## config.mk

```make
export PLATFORM = ihp-sg13g2
export DESIGN_NAME = vga_sync_decoder
export DESIGN_NICKNAME = d
export VERILOG_FILES = /design/src/rtl/vga_sync_decoder.sv
export SDC_FILE = /design/constraint.sdc
export NUM_CORES = 1
export LEC_CHECK = 0
export ABC_AREA = 1
export BUFFER_PORTS_ARGS = -buffer_cell sg13g2_buf_2
export CAP_MARGIN = 20
export CORE_MARGIN = 24
export CORE_UTILIZATION = 54
export CTS_BUF_LIST = sg13g2_buf_2 sg13g2_buf_4 sg13g2_buf_8
export DETAILED_ROUTE_END_ITERATION = 12
export GPL_ROUTABILITY_DRIVEN = 0
export GPL_TIMING_DRIVEN = 0
export PLACE_DENSITY = 0.77
export SLEW_MARGIN = 25
export SYNTH_ARGS = -nofsm -noshare
export SYNTH_HDL_FRONTEND = slang
export SYNTH_SLANG_ARGS = --single-unit
```

## constraint.sdc

```tcl
create_clock -name vga_clk -period 2.7 [get_ports vga_clk]
set_input_delay 0.675 -clock vga_clk [delete_from_list [all_inputs] [get_ports vga_clk]]
set_output_delay 0.675 -clock vga_clk [all_outputs]
set_load 0.05 [all_outputs]
```

## src/rtl/vga_sync_decoder.sv

```systemverilog
// vga_sync_decoder: receive-side VGA timing decoder.
// Recovers per-pixel row/col from active-low hs/vs and active-high blank_n,
// and tracks lock against an H_ACTIVE x V_ACTIVE raster.
// Optional feature macro: VS_WATCHDOG_EN (drops lock when vs stops toggling).
// All outputs are registered and follow the inputs by one clock.
module vga_sync_decoder #(
  parameter int H_ACTIVE    = 640,
  parameter int V_ACTIVE    = 480,
  parameter int LOCK_FRAMES = 2
`ifdef VS_WATCHDOG_EN
  ,
  parameter int WDOG_CYCLES = 840000
`endif
) (
  input  logic       vga_clk,
  input  logic       reset,
  input  logic       hs,
  input  logic       vs,
  input  logic       blank_n,
  output logic [8:0] row,
  output logic [9:0] col,
  output logic       pix_valid,
  output logic       frame_start,
  output logic       locked,
  output logic [7:0] err_count
);

  localparam logic [9:0] H_MAX  = 10'(H_ACTIVE);
  localparam logic [8:0] V_MAX  = 9'(V_ACTIVE);
  localparam logic [3:0] LOCK_N = 4'(LOCK_FRAMES);

  typedef enum logic [1:0] {
    ST_SEARCH  = 2'd0,
    ST_MEASURE = 2'd1,
    ST_LOCKED  = 2'd2
  } state_t;

  state_t     state, state_nx;
  logic [3:0] good_cnt, good_nx;
  logic       prev_hs, prev_vs, prev_blank;
  logic [9:0] pix_cnt, pix_cur, pix_nx;
  logic [8:0] line_cnt, line_cur, line_nx;
  logic       frame_bad, frame_bad_nx;
  logic       hs_fall, vs_fall, blank_fall;
  logic       overflow, line_bad, frame_good;
  logic       err_inc;
  logic       wdog_hit;

  // Edge detection, per-line/per-frame counter next values and raster error flags.
  always_comb begin
    hs_fall    = prev_hs & ~hs;
    vs_fall    = prev_vs & ~vs;
    blank_fall = prev_blank & ~blank_n;

    // hs/vs falling edges restart the counters in the very cycle they occur
    if (hs_fall) begin
      pix_cur = 10'd0;
    end else begin
      pix_cur = pix_cnt;
    end
    if (vs_fall) begin
      line_cur = 9'd0;
    end else begin
      line_cur = line_cnt;
    end

    overflow   = blank_n & (pix_cur == H_MAX);
    line_bad   = blank_fall & (pix_cnt != H_MAX);
    frame_good = ~frame_bad & (line_cnt == V_MAX);

    if (!blank_n) begin
      pix_nx = pix_cur;
    end else if (overflow) begin
      pix_nx = H_MAX;
    end else begin
      pix_nx = pix_cur + 10'd1;
    end

    if (vs_fall) begin
      line_nx = 9'd0;
    end else if (blank_fall && (line_cnt != 9'h1FF)) begin
      line_nx = line_cnt + 9'd1;
    end else begin
      line_nx = line_cnt;
    end

    // a frame's error history ends at vs_fall; an overflow in that cycle belongs to the new frame
    if (vs_fall) begin
      frame_bad_nx = overflow;
    end else begin
      frame_bad_nx = frame_bad | overflow | line_bad;
    end
  end

`ifdef VS_WATCHDOG_EN
  localparam logic [19:0] WDOG_MAX = 20'(WDOG_CYCLES);
  logic [19:0] wdog_cnt;

  assign wdog_hit = (wdog_cnt >= WDOG_MAX);

  // Watchdog: clocks since the last vs falling edge, saturating, cleared when it fires.
  always_ff @(posedge vga_clk) begin
    if (reset) begin
      wdog_cnt <= 20'd0;
    end else if (vs_fall || (wdog_hit && (state != ST_SEARCH))) begin
      wdog_cnt <= 20'd0;
    end else if (wdog_cnt != 20'hFFFFF) begin
      wdog_cnt <= wdog_cnt + 20'd1;
    end else begin
      wdog_cnt <= wdog_cnt;
    end
  end
`else
  assign wdog_hit = 1'b0;
`endif

  // Lock FSM next-state: partial first frame is skipped, LOCK_FRAMES good frames lock.
  always_comb begin
    state_nx = state;
    good_nx  = good_cnt;
    err_inc  = 1'b0;
    case (state)
      ST_SEARCH: begin
        if (vs_fall) begin
          state_nx = ST_MEASURE;
          good_nx  = 4'd0;
        end else begin
          state_nx = ST_SEARCH;
        end
      end
      ST_MEASURE: begin
        if (vs_fall) begin
          if (frame_good) begin
            if ((good_cnt + 4'd1) == LOCK_N) begin
              state_nx = ST_LOCKED;
              good_nx  = 4'd0;
            end else begin
              good_nx = good_cnt + 4'd1;
            end
          end else begin
            good_nx = 4'd0;
          end
        end else if (wdog_hit) begin
          state_nx = ST_SEARCH;
          good_nx  = 4'd0;
        end else begin
          state_nx = ST_MEASURE;
        end
      end
      ST_LOCKED: begin
        // overflow drops lock at once; the rest of that frame is not judged again
        if (overflow) begin
          state_nx = ST_SEARCH;
          err_inc  = 1'b1;
        end else if (vs_fall) begin
          if (!frame_good) begin
            state_nx = ST_SEARCH;
            err_inc  = 1'b1;
          end else begin
            state_nx = ST_LOCKED;
          end
        end else if (wdog_hit) begin
          state_nx = ST_SEARCH;
          err_inc  = 1'b1;
        end else begin
          state_nx = ST_LOCKED;
        end
      end
      default: begin
        state_nx = ST_SEARCH;
        good_nx  = 4'd0;
      end
    endcase
  end

  // FSM state register.
  always_ff @(posedge vga_clk) begin
    if (reset) begin
      state    <= ST_SEARCH;
      good_cnt <= 4'd0;
    end else begin
      state    <= state_nx;
      good_cnt <= good_nx;
    end
  end

  // Input history and raster counters.
  always_ff @(posedge vga_clk) begin
    if (reset) begin
      prev_hs    <= 1'b1;
      prev_vs    <= 1'b1;
      prev_blank <= 1'b0;
      pix_cnt    <= 10'd0;
      line_cnt   <= 9'd0;
      frame_bad  <= 1'b0;
    end else begin
      prev_hs    <= hs;
      prev_vs    <= vs;
      prev_blank <= blank_n;
      pix_cnt    <= pix_nx;
      line_cnt   <= line_nx;
      frame_bad  <= frame_bad_nx;
    end
  end

  // Registered outputs: coordinates of the sampled pixel, status and error counter.
  always_ff @(posedge vga_clk) begin
    if (reset) begin
      row         <= 9'd0;
      col         <= 10'd0;
      pix_valid   <= 1'b0;
      frame_start <= 1'b0;
      locked      <= 1'b0;
      err_count   <= 8'd0;
    end else begin
      row         <= line_cur;
      col         <= pix_cur;
      pix_valid   <= blank_n & locked;
      frame_start <= vs_fall;
      locked      <= (state_nx == ST_LOCKED);
      if (err_inc && (err_count != 8'hFF)) begin
        err_count <= err_count + 8'd1;
      end else begin
        err_count <= err_count;
      end
    end
  end

endmodule

```

# Word-level counts from Yosys, hierarchy flattened
# Cells that the tools add are included.
# Widths: inputs -> output; s select.
classes:
  bitwise: 14
  n_reduce_logical: 5
  n_eq_ne: 11
  mux: 21
  addsub: 4
ops:
  columns: ["operator", "count"]
  rows:
  - ["$mux 10", 3]
  - ["$mux 4", 4]
  - ["$mux 2", 6]
  - ["$pmux 4 s3", 1]
  - ["$add 10x1->10 const B", 1]
  - ["$eq 10x10->1 const B", 1]
  - ["$ne 10x10->1 const B", 1]
  - ["$add 9x1->9 const B", 1]
  - ["$eq 9x9->1 const B", 1]
  - ["$ne 9x9->1 const B", 1]
  - ["$add 8x1->8 const B", 1]
  - ["$ne 8x8->1 const B", 1]
  - ["$and 1x1->1", 7]
  - ["$mux 1", 6]
  - ["$pmux 2 s3", 1]
  - ["$not 1->1", 5]
  - ["$add 4x1->4 const B", 1]
  - ["$eq 2x2->1 const B", 2]
  - ["$eq 4x2->1 const B", 1]
  - ["$ne 2x2->1 const B", 2]
  - ["$reduce_and 3->1", 1]
  - ["$eq 2x1->1 const B", 1]
  - ["$logic_and 1x1->1", 2]
  - ["$logic_not 2->1", 1]
  - ["other kinds (2)", 3]
word_totals:
  register_bits: 59
  elab_cells: 69
  out_inout_bits: 30

# Depth between registers and ports, before layout
# Gate-level depths: netlist of run 1.
logic_depth:
  depth_word: 8
  depth_mapped: 10

# Worst setup path before layout of run 1
# No wires, ideal clock.
synth_timing:
  kind: "in2reg"
  startpoint: "input hs"
  endpoint: "register pix_cnt[8]"
  required_ns: 2.581
  path_stages: 7
  t_arrival_ns: 1.391
  setup_ns: 0.119
  path_buffers: 0
  setup_slack_ns: 1.189
  path_cell_list: "inv_4 nand2_2 nand4_1 nor4_2 nand3_1 nand2_1 nor2b_2"
synth_via:
  elab_chain_cells: 7
  word_cells_on_any_way: 8
  cone_classes: "add/sub (1); eq/ne (1); mux (3); bitwise (3)"
synth_rtl:
  columns: ["item", "line", "text"]
  rows:
  - ["from (decl)", "17", "input logic hs,"]
  - ["$not 1->1 (*)", "51", "hs_fall = prev_hs & ~hs;"]
  - ["$and 1x1->1 (*)", "51", null]
  - ["$mux 10 (*)", "56", "if (hs_fall) begin"]
  - ["parallel branches: the longest is 3 deep, another holds $add 10x1->10", null, null]
  - ["$mux 10 (*)", "71", "if (!blank_n) begin"]
  - ["to (signal assigned)", "200", "pix_cnt <= pix_nx;"]
  - ["to (decl)", "41", "logic [9:0] pix_cnt, pix_cur, pix_nx;"]
# Mark *: on every way between the ends.
# A chain may end at the register's enable or synchronous reset.

# Final worst setup path of run 1
layout_timing:
  startpoint: "input hs"
  endpoint: "register pix_cnt[9]"
# The elaborated chain is that of the path after synthesis.

==> impl_metrics.yaml, run 1 <==
status:
  status: "finished with violations"
  violations: "max-fanout violations"
cts:
  cts_setup_buffers: 0
  cts_tree: "built"
  cts_root_buf: "buf_4"
  clk_path_buf_depth: 2
  cts_hold_buf: 0
  cts.clk_slew.worst_paths_ns: 0.03
  insertion_delay_ns: 0.33
  numCtsBuffers: 17
  cts_max_level: 4
  post_cts_resized: 0
  cts_sinks: 58
critical_path:
  critPathLaunchType: "primary input"
  path_max_fanout: 8
  cp_slowest_cell: "nand4_1"
  worst_ep_required_time_ns: 2.91
  cp_slowest_stage_delay_ns: 0.21
  criticalPathCategory: "primary input to flip-flop"
  arrival_ns: 1.71
  path_cells: "buf_2, inv_4, nand2_2, buf_1, nand2_1, nor3_1, nand4_1, o21ai_1, nor2b_1"
  cp-end-kind: "flip-flop"
floorplanning:
  die_w_um: 142.8
  core_area_mm2: 0.008578
  die_h_um: 142.8
  fp-row-count: 24
  dieArea_mm2: 0.02039
  start_util_pct: 56.56
  ios: 35
  well_tap_count: 0
timing:
  fanout_violations: 1
  setup_viol: 0
  tightest_slew_ns: 0.4242
  rsz0062_at_grt: "no"
  slew_headroom_pct: 83.08
  fin_crit_sh_pct: 55.64
  slew_violations: 0
  setup_tns_ns: 0
  hold_viol: 0
  fmax_mhz: 665.7
  skew_ns: 0.003814
  min_period_ns: 1.502
yosys:
  syn_avg_cell_area_um2: 16.17
  synth_area_leaders: "dfrbpq_1, nand2_1, nor2_1, a21oi_1, nand3_1"
  yosys_warnings: 1
  muxShareOfSynthArea_pct: 0
  syn_inst: 300
  synth-xor-area-share_pct: 2.393
  yosysTopAreaCell: "dfrbpq_1"
  synth_compound_area_share_pct: 6.283
  synth_common_cells: "dfrbpq_1, nand2_1, inv_1"
  synth_seq_cells: 58
  synth.top_cell.area_share_pct: 58.56
  synth-seq-area-share_pct: 58.56
  synthesis.area_mm2: 0.004852
  synth-main-ff-cell: "dfrbpq_1"
  synth_comb_area_leader: "simple AND/OR/NAND/NOR gates"
  synth_most_common_cell: "dfrbpq_1"
  yosys.area_share.simple_pct: 27.11
  ys_types: 26
route:
  vias_per_cell: 5.148
  route.metal3.wl_um: 3374
  wl_per_cell_um: 19.61
  metal2_length_um: 4517
  postRouteAntennaNets: 0
  top_layer: "Metal5"
  routed_wl_um: 8235
  route.detailed.drc: 0
  via_count: 2162
  firstDrtPassIters: 4
  dr.first_iter.drc_count: 168
  route.metal4.wl_um: 339
final_layout:
  instances_no_fill: 420
  fill_cells: 406
  diodes: 0
  fin_nets: 421
  drive_gt1_share_pct: 14.52
  area_delta_synth_final_pct: 24.53
global_route:
  grt_first_pass_wirelength_um: 13260
  antenna_found_initial: 0
  grt_remaining_overflow: 0
  grt_pass1_vias: 2160
  grt_usage_pct: 6.007
  grt_start_max_net_pins: 17
power_and_ir_drop:
  peakVddDrop_v: 0.002149
  power_density_mw_per_mm2: 317.1
  leakage_uw: 0.1887
  power_uw: 1916
hold_path:
  min_path_type: "flip-flop to flip-flop"
job:
  cap_violations: 0
placed_design:
  dp_cells: 397
  dp_hpwl_um: 6451
  portBuffers: 34
power by group:
group          internal, µW  switching [µW]
logic                  11.3            40.2
clock network           452             242
registers              1170            2.43
state kept, by name (all words and copies together), names as in the netlist, 2 cells and up:
| name | count |
|---|---|
| pix_cnt | 10 |
| line_cnt | 9 |
| col | 10 |
| err_count | 8 |
| good_cnt | 4 |
| row | 9 |
| state | 2 |
per-layer routing:
metal	track usage, %	vias up
Metal1	-	1207
Metal2	15.72	894
Metal3	8.930	59
Metal4	0.2071	2
Metal5	0	-
per-stage QoR:
stage	util, %	worst slack, ns	cell area, µm²	hold WS (ns)
after detailed placement	65.48	0.8878	5617	0.2806
after CTS	70.43	1.220	6042	0.2896
after floorplan	-	1.189	5265	0.2616
final	70.43	1.198	6042	0.2884
after global routing	70.43	1.089	6042	0.3071
after global placement	64.97	0.9410	5574	0.2730
worst max-delay path: cells and delay by family:
kind	cells	cell delay, ns
compound gates	1	0.13
buf+inv	3	0.27
simple gates	5	0.63
cell type report:
| class | instances | area (µm²) | share of cell area [%] |
|---|---|---|---|
| Clock buffer | 17 | 391.9 | 6.486 |
| Inverter | 41 | 230.4 | 3.814 |
| Buffer | 5 | 36.29 | 0.6006 |
| Multi-Input combinational cell | 195 | 1736 | 28.74 |
| Clock inverter | 6 | 32.66 | 0.5405 |
| Timing Repair Buffer | 40 | 352.0 | 5.826 |
| Sequential cell | 58 | 2841 | 47.03 |
| Tie cell | 58 | 420.9 | 6.967 |
layout by cell type, fill, tap and decap left out, types with 2 or more instances in the layout:
cell,n
dfrbpq_1,58
tiehi,58
nand2_1,48
inv_1,45
buf_2,34
nor2_1,33
nand3_1,24
a21oi_1,24
buf_8,16
nor3_1,15
buf_1,11
o21ai_1,8
nand4_1,7
nor2b_1,6
xnor2_1,6
nor4_1,5
nand2_2,4
and3_1,2
nor2b_2,2
nand3b_1,2
xor2_1,2
nand2b_1,2
and2_1,2
worst paths after layout:
kind,slack [ns],startpoint,endpoint,cells past startpoint
min,0.29,line_cnt[8],row[8],1
max reg2reg,1.42,err_count[0],err_count[4],8
min reg2reg,0.29,line_cnt[8],row[8],1
max,1.20,hs,pix_cnt[9],9
cell families (layout without fill, tap and decap cells):
logic type	after synthesis	after routing
AOI/OAI and AO/OA	33	33
xor gates and xnor gates	8	8
DFF	58	58
other	1	58
buffers and inverters	46	109
and+or+nand+nor	154	154
No activity file was read; power rests on OpenSTA's default activity.
==> run 2, diff against run 1 <==
--- a/config.mk
+++ b/config.mk
@@ -9,12 +9,12 @@
 export BUFFER_PORTS_ARGS = -buffer_cell sg13g2_buf_2
 export CAP_MARGIN = 20
 export CORE_MARGIN = 24
-export CORE_UTILIZATION = 54
+export CORE_UTILIZATION = 53
 export CTS_BUF_LIST = sg13g2_buf_2 sg13g2_buf_4 sg13g2_buf_8
 export DETAILED_ROUTE_END_ITERATION = 12
 export GPL_ROUTABILITY_DRIVEN = 0
 export GPL_TIMING_DRIVEN = 0
-export PLACE_DENSITY = 0.77
+export PLACE_DENSITY = 0.79
 export SLEW_MARGIN = 25
 export SYNTH_ARGS = -nofsm -noshare
 export SYNTH_HDL_FRONTEND = slang
==> constraint.sdc (replaced) <==
create_clock -name vga_clk -period 1.34 [get_ports vga_clk]
set_input_delay 0.335 -clock vga_clk [delete_from_list [all_inputs] [get_ports vga_clk]]
set_output_delay 0.335 -clock vga_clk [all_outputs]
set_load 0.05 [all_outputs]
==> run 2 against run 1 <==
Effect of this change: the run still ends with max-fanout violations unresolved; critical endpoint is now err_count[5]; sequential share of layout area shrank 0.49 points; die area is 1.3% higher; critical path depth decreased by 1; combinational power rose by 120%; clock-buffer cell count stayed put; via count rose by 3.3%; sequential cell count is the same; worst hold slack got worse by 0.10 ns; final area grew 1.1%; clock skew increased by 0.00092 ns; wire length up 4.1%.
==> impl_metrics.yaml, run 2 (same netlist as run 1, synthesis figures left out) <==
power_and_ir_drop:
  switchingPower_uw: 586.0
  power_uw: 3880
  internal_power_uw: 3294
  p_sw_share_pct: 15.10
  p_comb_share_pct: 2.9
  clockPowerShare_pct: 36.3
  leakage_uw: 0.1889
  power_density_mw_per_mm2: 635.5
  peakVddDrop_v: 0.007893
  sequentialPowerShare_pct: 60.8
route:
  postRouteAntennaNets: 0
  via_count: 2234
  route.detailed.drc: 0
  vias_per_cell: 5.256
  routed_wl_um: 8576
  wl_per_cell_um: 20.18
  dr.first_iter.drc_count: 183
  top_layer: "Metal4"
  firstDrtPassIters: 4
  route.metal3.wl_um: 3550
  route.metal4.wl_um: 219
  metal2_length_um: 4807
hold_path:
  holdPathStages: 3
  min_path_type: "primary input to flip-flop"
  worstHoldEndpoint: "prev_hs"
  holdCritStartpoint: "hs"
timing:
  fanout_violations: 1
  min_period_ns: 1.227
  fin_hold_ws_ns: 0.1880
  fin_ws_ns: 0.1127
  rsz0062_at_grt: "yes"
  slew_headroom_pct: 85.19
  fin_crit_sh_pct: 91.59
  hold_viol: 0
  fmax_mhz: 814.8
  setup_viol: 0
  tightest_slew_ns: 0.3714
  skew_ns: 0.004735
  slew_violations: 0
final_layout:
  area_delta_synth_final_pct: 25.84
  regArea_mm2: 0.002841
  diodes: 0
  final_cell_mix: "dfrbpq_1, tiehi, nand2_1, inv_1, buf_2"
  instances_no_fill: 425
  fill_cells: 429
  fin_nets: 426
  drive_gt1_share_pct: 15.06
  biggestRegsByFlops: "col x10, pix_cnt x10"
  multi_input_comb_area_mm2: 0.001747
global_route:
  antenna_found_initial: 0
  grt_remaining_overflow: 0
  grt_pass1_vias: 2179
  grt_first_pass_wirelength_um: 13310
  grt_start_max_net_pins: 17
  grt_usage_pct: 6.028
placed_design:
  portBuffers: 34
  dp_cells: 397
  dp_hpwl_um: 6638
  place_ws_ns: -0.1003
critical_path:
  crit_path_start: "err_count[0]"
  criticalPathCategory: "flip-flop to flip-flop"
  critPathLaunchType: "flip-flop"
  worstReg2RegEnd: "err_count[5]"
  path_max_fanout: 8
  cp_slowest_stage_delay_ns: 0.24
  reg2reg_depth: 8
  path_common_cell: "nor2b_2"
  cp_slowest_cell: "dfrbpq_1"
  cp-end-kind: "flip-flop"
  timing.rr.start: "err_count[0]"
  arrival_ns: 1.42
  path_cells: "nand3_1, nor2b_2, nand3b_1, nor2_1, nor2b_2, nand2_2, nand2_1, a21oi_1"
  worst_ep_required_time_ns: 1.54
  reg2reg_slack_ns: 0.11
floorplanning:
  start_util_pct: 55.99
  core_area_mm2: 0.008666
  die_w_um: 143.7
  dieArea_mm2: 0.02064
  die_h_um: 143.7
  ios: 35
  well_tap_count: 0
  fp-row-count: 24
cts:
  cts_tree: "built"
  numCtsBuffers: 17
  clk_path_buf_depth: 2
  cts_sinks: 58
  insertion_delay_ns: 0.33
  cts.clk_slew.worst_paths_ns: 0.03
  cts_hold_buf: 0
  cts_root_buf: "buf_4"
  cts_max_level: 4
status:
  violations: "max-fanout violations"
  status: "finished with violations"
job:
  cap_violations: 0
## run 2: cell count changes in the layout (fill, tap and decap cells not counted), sizes merged
cell | before | now
buf | 62 | 67
## run 2: routing by layer
metal | global-route usage, % | vias up
Metal2 | 16.29 | 969
Metal4 | 0.09128 | 0
Metal5 | 0 | -
Metal3 | 8.646 | 53
Metal1 | - | 1212
## run 2: critical path: cells and delay by family (launching register included)
kind | cells | cell delay [ns]
compound gates | 1 | 0.09
simple gates | 7 | 0.77
flops | 1 | 0.24
## run 2: worst max path at each step
stage	end	slack (ns)	cells after the start
2_1_floorplan	err_count[0]	0.12	8
3_3_place_gp	err_count[6]	-0.09	11
3_5_place_dp	pix_cnt[9]	-0.10	9
4_1_cts	err_count[5]	0.05	7
5_1_grt	err_count[5]	-0.009	8
6_report	err_count[5]	0.11	8
## run 2: final cells by class
class                   count  share of cell area, %
flip-flops and latches     58                  46.54
multi-input cells         195                  28.62
tie cells                  58                  6.894
repair buffers             45                  6.627
clock buffers              17                  6.419
inverters                  41                  3.774
plain buffers               5                 0.5944
clock inverters             6                 0.5349
## run 2: power groups by stage
stage	logic [µW]	registers (µW)	clock network, µW
finish	112	2360	1410
global route	125	2360	1510
CTS	101	2360	1440
detailed placement	99.7	2380	0
global placement	93.4	2380	0
floorplan	62.5	2390	0
## run 2: what timing repair did
item,CTS,global route
setup buffers,0,5
resized for setup,0,2
endpoints found under the hold margin,0,0
endpoints found under the setup margin,0,8
## run 2: metrics by stage
step / area, µm² / setup TNS (ns) / utilization, %
finish: 6105 / 0 / 70.46
global route: 6105 / -0.008937 / 70.46
CTS: 6042 / 0 / 69.72
detailed placement: 5617 / -0.4548 / 64.82
global placement: 5574 / -0.3644 / 64.32
floorplan: 5265 / 0 / -
==> run 3, diff against run 2 <==
--- a/config.mk
+++ b/config.mk
@@ -15,6 +15,7 @@
 export GPL_ROUTABILITY_DRIVEN = 0
 export GPL_TIMING_DRIVEN = 0
 export PLACE_DENSITY = 0.79
+export SETUP_SLACK_MARGIN = 0.3
 export SLEW_MARGIN = 25
 export SYNTH_ARGS = -nofsm -noshare
 export SYNTH_HDL_FRONTEND = slang
==> run 3 against run 2 <==
Effect of this change: the flow still finishes with violations (max-fanout violations); die area stayed put; sequential share of layout area is 5.1 points lower; global-route usage is 0.46 points higher; setup slack better by 0.11 ns; register-to-register slack better by 0.11 ns; critical path type unchanged; critical endpoint is now err_count[4]; largest cell class unchanged; largest power group unchanged.
==> impl_metrics.yaml, run 3 (same netlist as run 1, synthesis figures left out) <==
timing:
  fmax_mhz: 892.7
  slew_violations: 0
  setup_viol: 0
  min_period_ns: 1.120
  fin_ws_ns: 0.2198
  fin_crit_sh_pct: 83.60
  skew_ns: 0.004583
  tightest_slew_ns: 0.2697
  hold_viol: 0
  fanout_violations: 1
  rsz0062_at_grt: "yes"
  slew_headroom_pct: 89.24
global_route:
  grtUsagemetal2_pct: 17.46
  grt_start_max_net_pins: 17
  grt_first_pass_wirelength_um: 14430
  grtUsagemetal4_pct: 0.1597
  grt.busiest_layer: "Metal2"
  antenna_found_initial: 0
  grt_pass1_vias: 2324
  grt_remaining_overflow: 0
  grt_util_metal3_pct: 9.313
  grt_usage_pct: 6.486
route:
  routed_wl_um: 10420
  wl_per_cell_um: 21.70
  vias_per_cell: 5.294
  postRouteAntennaNets: 0
  route.detailed.drc: 0
  dr.first_iter.drc_count: 283
  firstDrtPassIters: 4
  via_count: 2541
hold_path:
  holdCritStartpoint: "vs"
  holdPathStages: 3
  worstHoldEndpoint: "prev_vs"
  min_path_type: "primary input to flip-flop"
cts:
  cts_tree: "built"
  cts_root_buf: "buf_4"
  numCtsBuffers: 17
  cts.clk_slew.worst_paths_ns: 0.03
  cts_max_level: 4
  cts_hold_buf: 0
  insertion_delay_ns: 0.33
  clk_path_buf_depth: 2
  cts_sinks: 58
power_and_ir_drop:
  clockPowerShare_pct: 38.7
  peakVddDrop_v: 0.01117
  switchingPower_uw: 643.0
  p_sw_share_pct: 15.77
  sequentialPowerShare_pct: 58.0
  power_density_mw_per_mm2: 587.6
  internal_power_uw: 3434
  p_comb_share_pct: 3.3
  leakage_uw: 0.1602
job:
  cap_violations: 0
critical_path:
  path_max_fanout: 5
  cp-end-kind: "flip-flop"
  worstReg2RegEnd: "err_count[4]"
  criticalPathCategory: "flip-flop to flip-flop"
  reg2reg_depth: 8
  reg2reg_slack_ns: 0.22
  arrival_ns: 1.32
  worst_ep_required_time_ns: 1.54
  timing.rr.start: "line_cnt[4]"
  critPathLaunchType: "flip-flop"
floorplanning:
  ios: 35
  start_util_pct: 55.99
  dieArea_mm2: 0.02064
  well_tap_count: 0
  die_w_um: 143.7
  core_area_mm2: 0.008666
  fp-row-count: 24
  die_h_um: 143.7
status:
  violations: "max-fanout violations"
  status: "finished with violations"
final_layout:
  fin_nets: 472
  fill_cells: 329
  final_common_cell: "tiehi"
  final_cell_mix: "tiehi, buf_1, buf_2, dfrbpq_1, inv_1"
  biggestRegsByFlops: "col x10, pix_cnt x10"
  fin_util_pct: 80.07
  instances_no_fill: 480
  diodes: 0
  drive_gt1_share_pct: 31.04
  area_delta_synth_final_pct: 43.01
placed_design:
  place_ws_ns: -0.06560
  dp_hpwl_um: 6467
  portBuffers: 34
  dp_cells: 397
run 3: changes by cell type in the layout (fill, tap and decap cells not counted), moves of 7 or more:
cell      delta
buf_1       +38
dfrbpq_1    -18
dfrbpq_2    +18
nand2_1     -16
nand2_2     +16
inv_1        -9
inv_2        +9
buf_8        +8
nor2_1       -7
nor2_2       +7
nor3_1       -7
nor3_2       +7
run 3: how the worst max path moves through the flow:
stage	slack [ns]	end	depth (start not counted)	start
global route	0.14	err_count[2]	8	line_cnt[2]
floorplan	0.17	pix_cnt[8]	7	hs
CTS	0.24	err_count[1]	9	line_cnt[5]
detailed placement	-0.07	pix_cnt[9]	9	hs
global placement	-0.09	err_count[6]	11	hs
finish	0.22	err_count[4]	8	line_cnt[4]
run 3: through the flow:
stage	power [µW]	instance area (µm²)	hold WS (ns)	setup TNS, ns
final	4077	6938	0.1949	0
after global routing	4193	6938	0.1772	0
after CTS	4079	6601	0.1687	0
after detailed placement	2484	5652	0.2843	-0.3001
after global placement	2476	5608	0.2735	-0.4135
after floorplan	2450	5300	0.2616	0
run 3: routing by layer:
| layer | wire [µm] | vias up |
|---|---|---|
| Metal5 | 0 | - |
| Metal2 | 5871 | 1114 |
| Metal1 | - | 1318 |
| Metal3 | 3970 | 109 |
| Metal4 | 574 | 0 |
run 3: cell type report:
cell class	instances	area (µm²)	area share (%)
Clock inverter	6	32.66	0.4707
Timing Repair Buffer	91	885.4	12.76
Clock buffer	26	473.6	6.825
Multi-Input combinational cell	195	1961	28.27
Tie cell	58	420.9	6.067
Inverter	41	254.0	3.661
Sequential cell	58	2874	41.42
Buffer	5	36.29	0.5230
run 3: critical path, cell delays in order (launching register included):
cell      delay [ns]
dfrbpq_2        0.19
inv_2           0.04
nand4_1         0.16
o21ai_1         0.20
nand2_2         0.12
nand2_2         0.08
buf_8           0.09
nand2_2         0.05
a21oi_2         0.06
run 3: what timing repair did:
action,CTS,global route
endpoints found under the setup margin,32,43
gates cloned,0,0
pin swaps,14,30
gates resized for setup,54,35
setup buffers,26,25
run 3: power groups by stage:
stage / Combinational [µW] / Clock, µW / Sequential, µW
after floorplan: 63.1 / 0 / 2390
final: 133 / 1580 / 2360
after CTS: 114 / 1600 / 2360
after global routing: 148 / 1680 / 2360
after detailed placement: 101 / 0 / 2380
after global placement: 94.4 / 0 / 2380
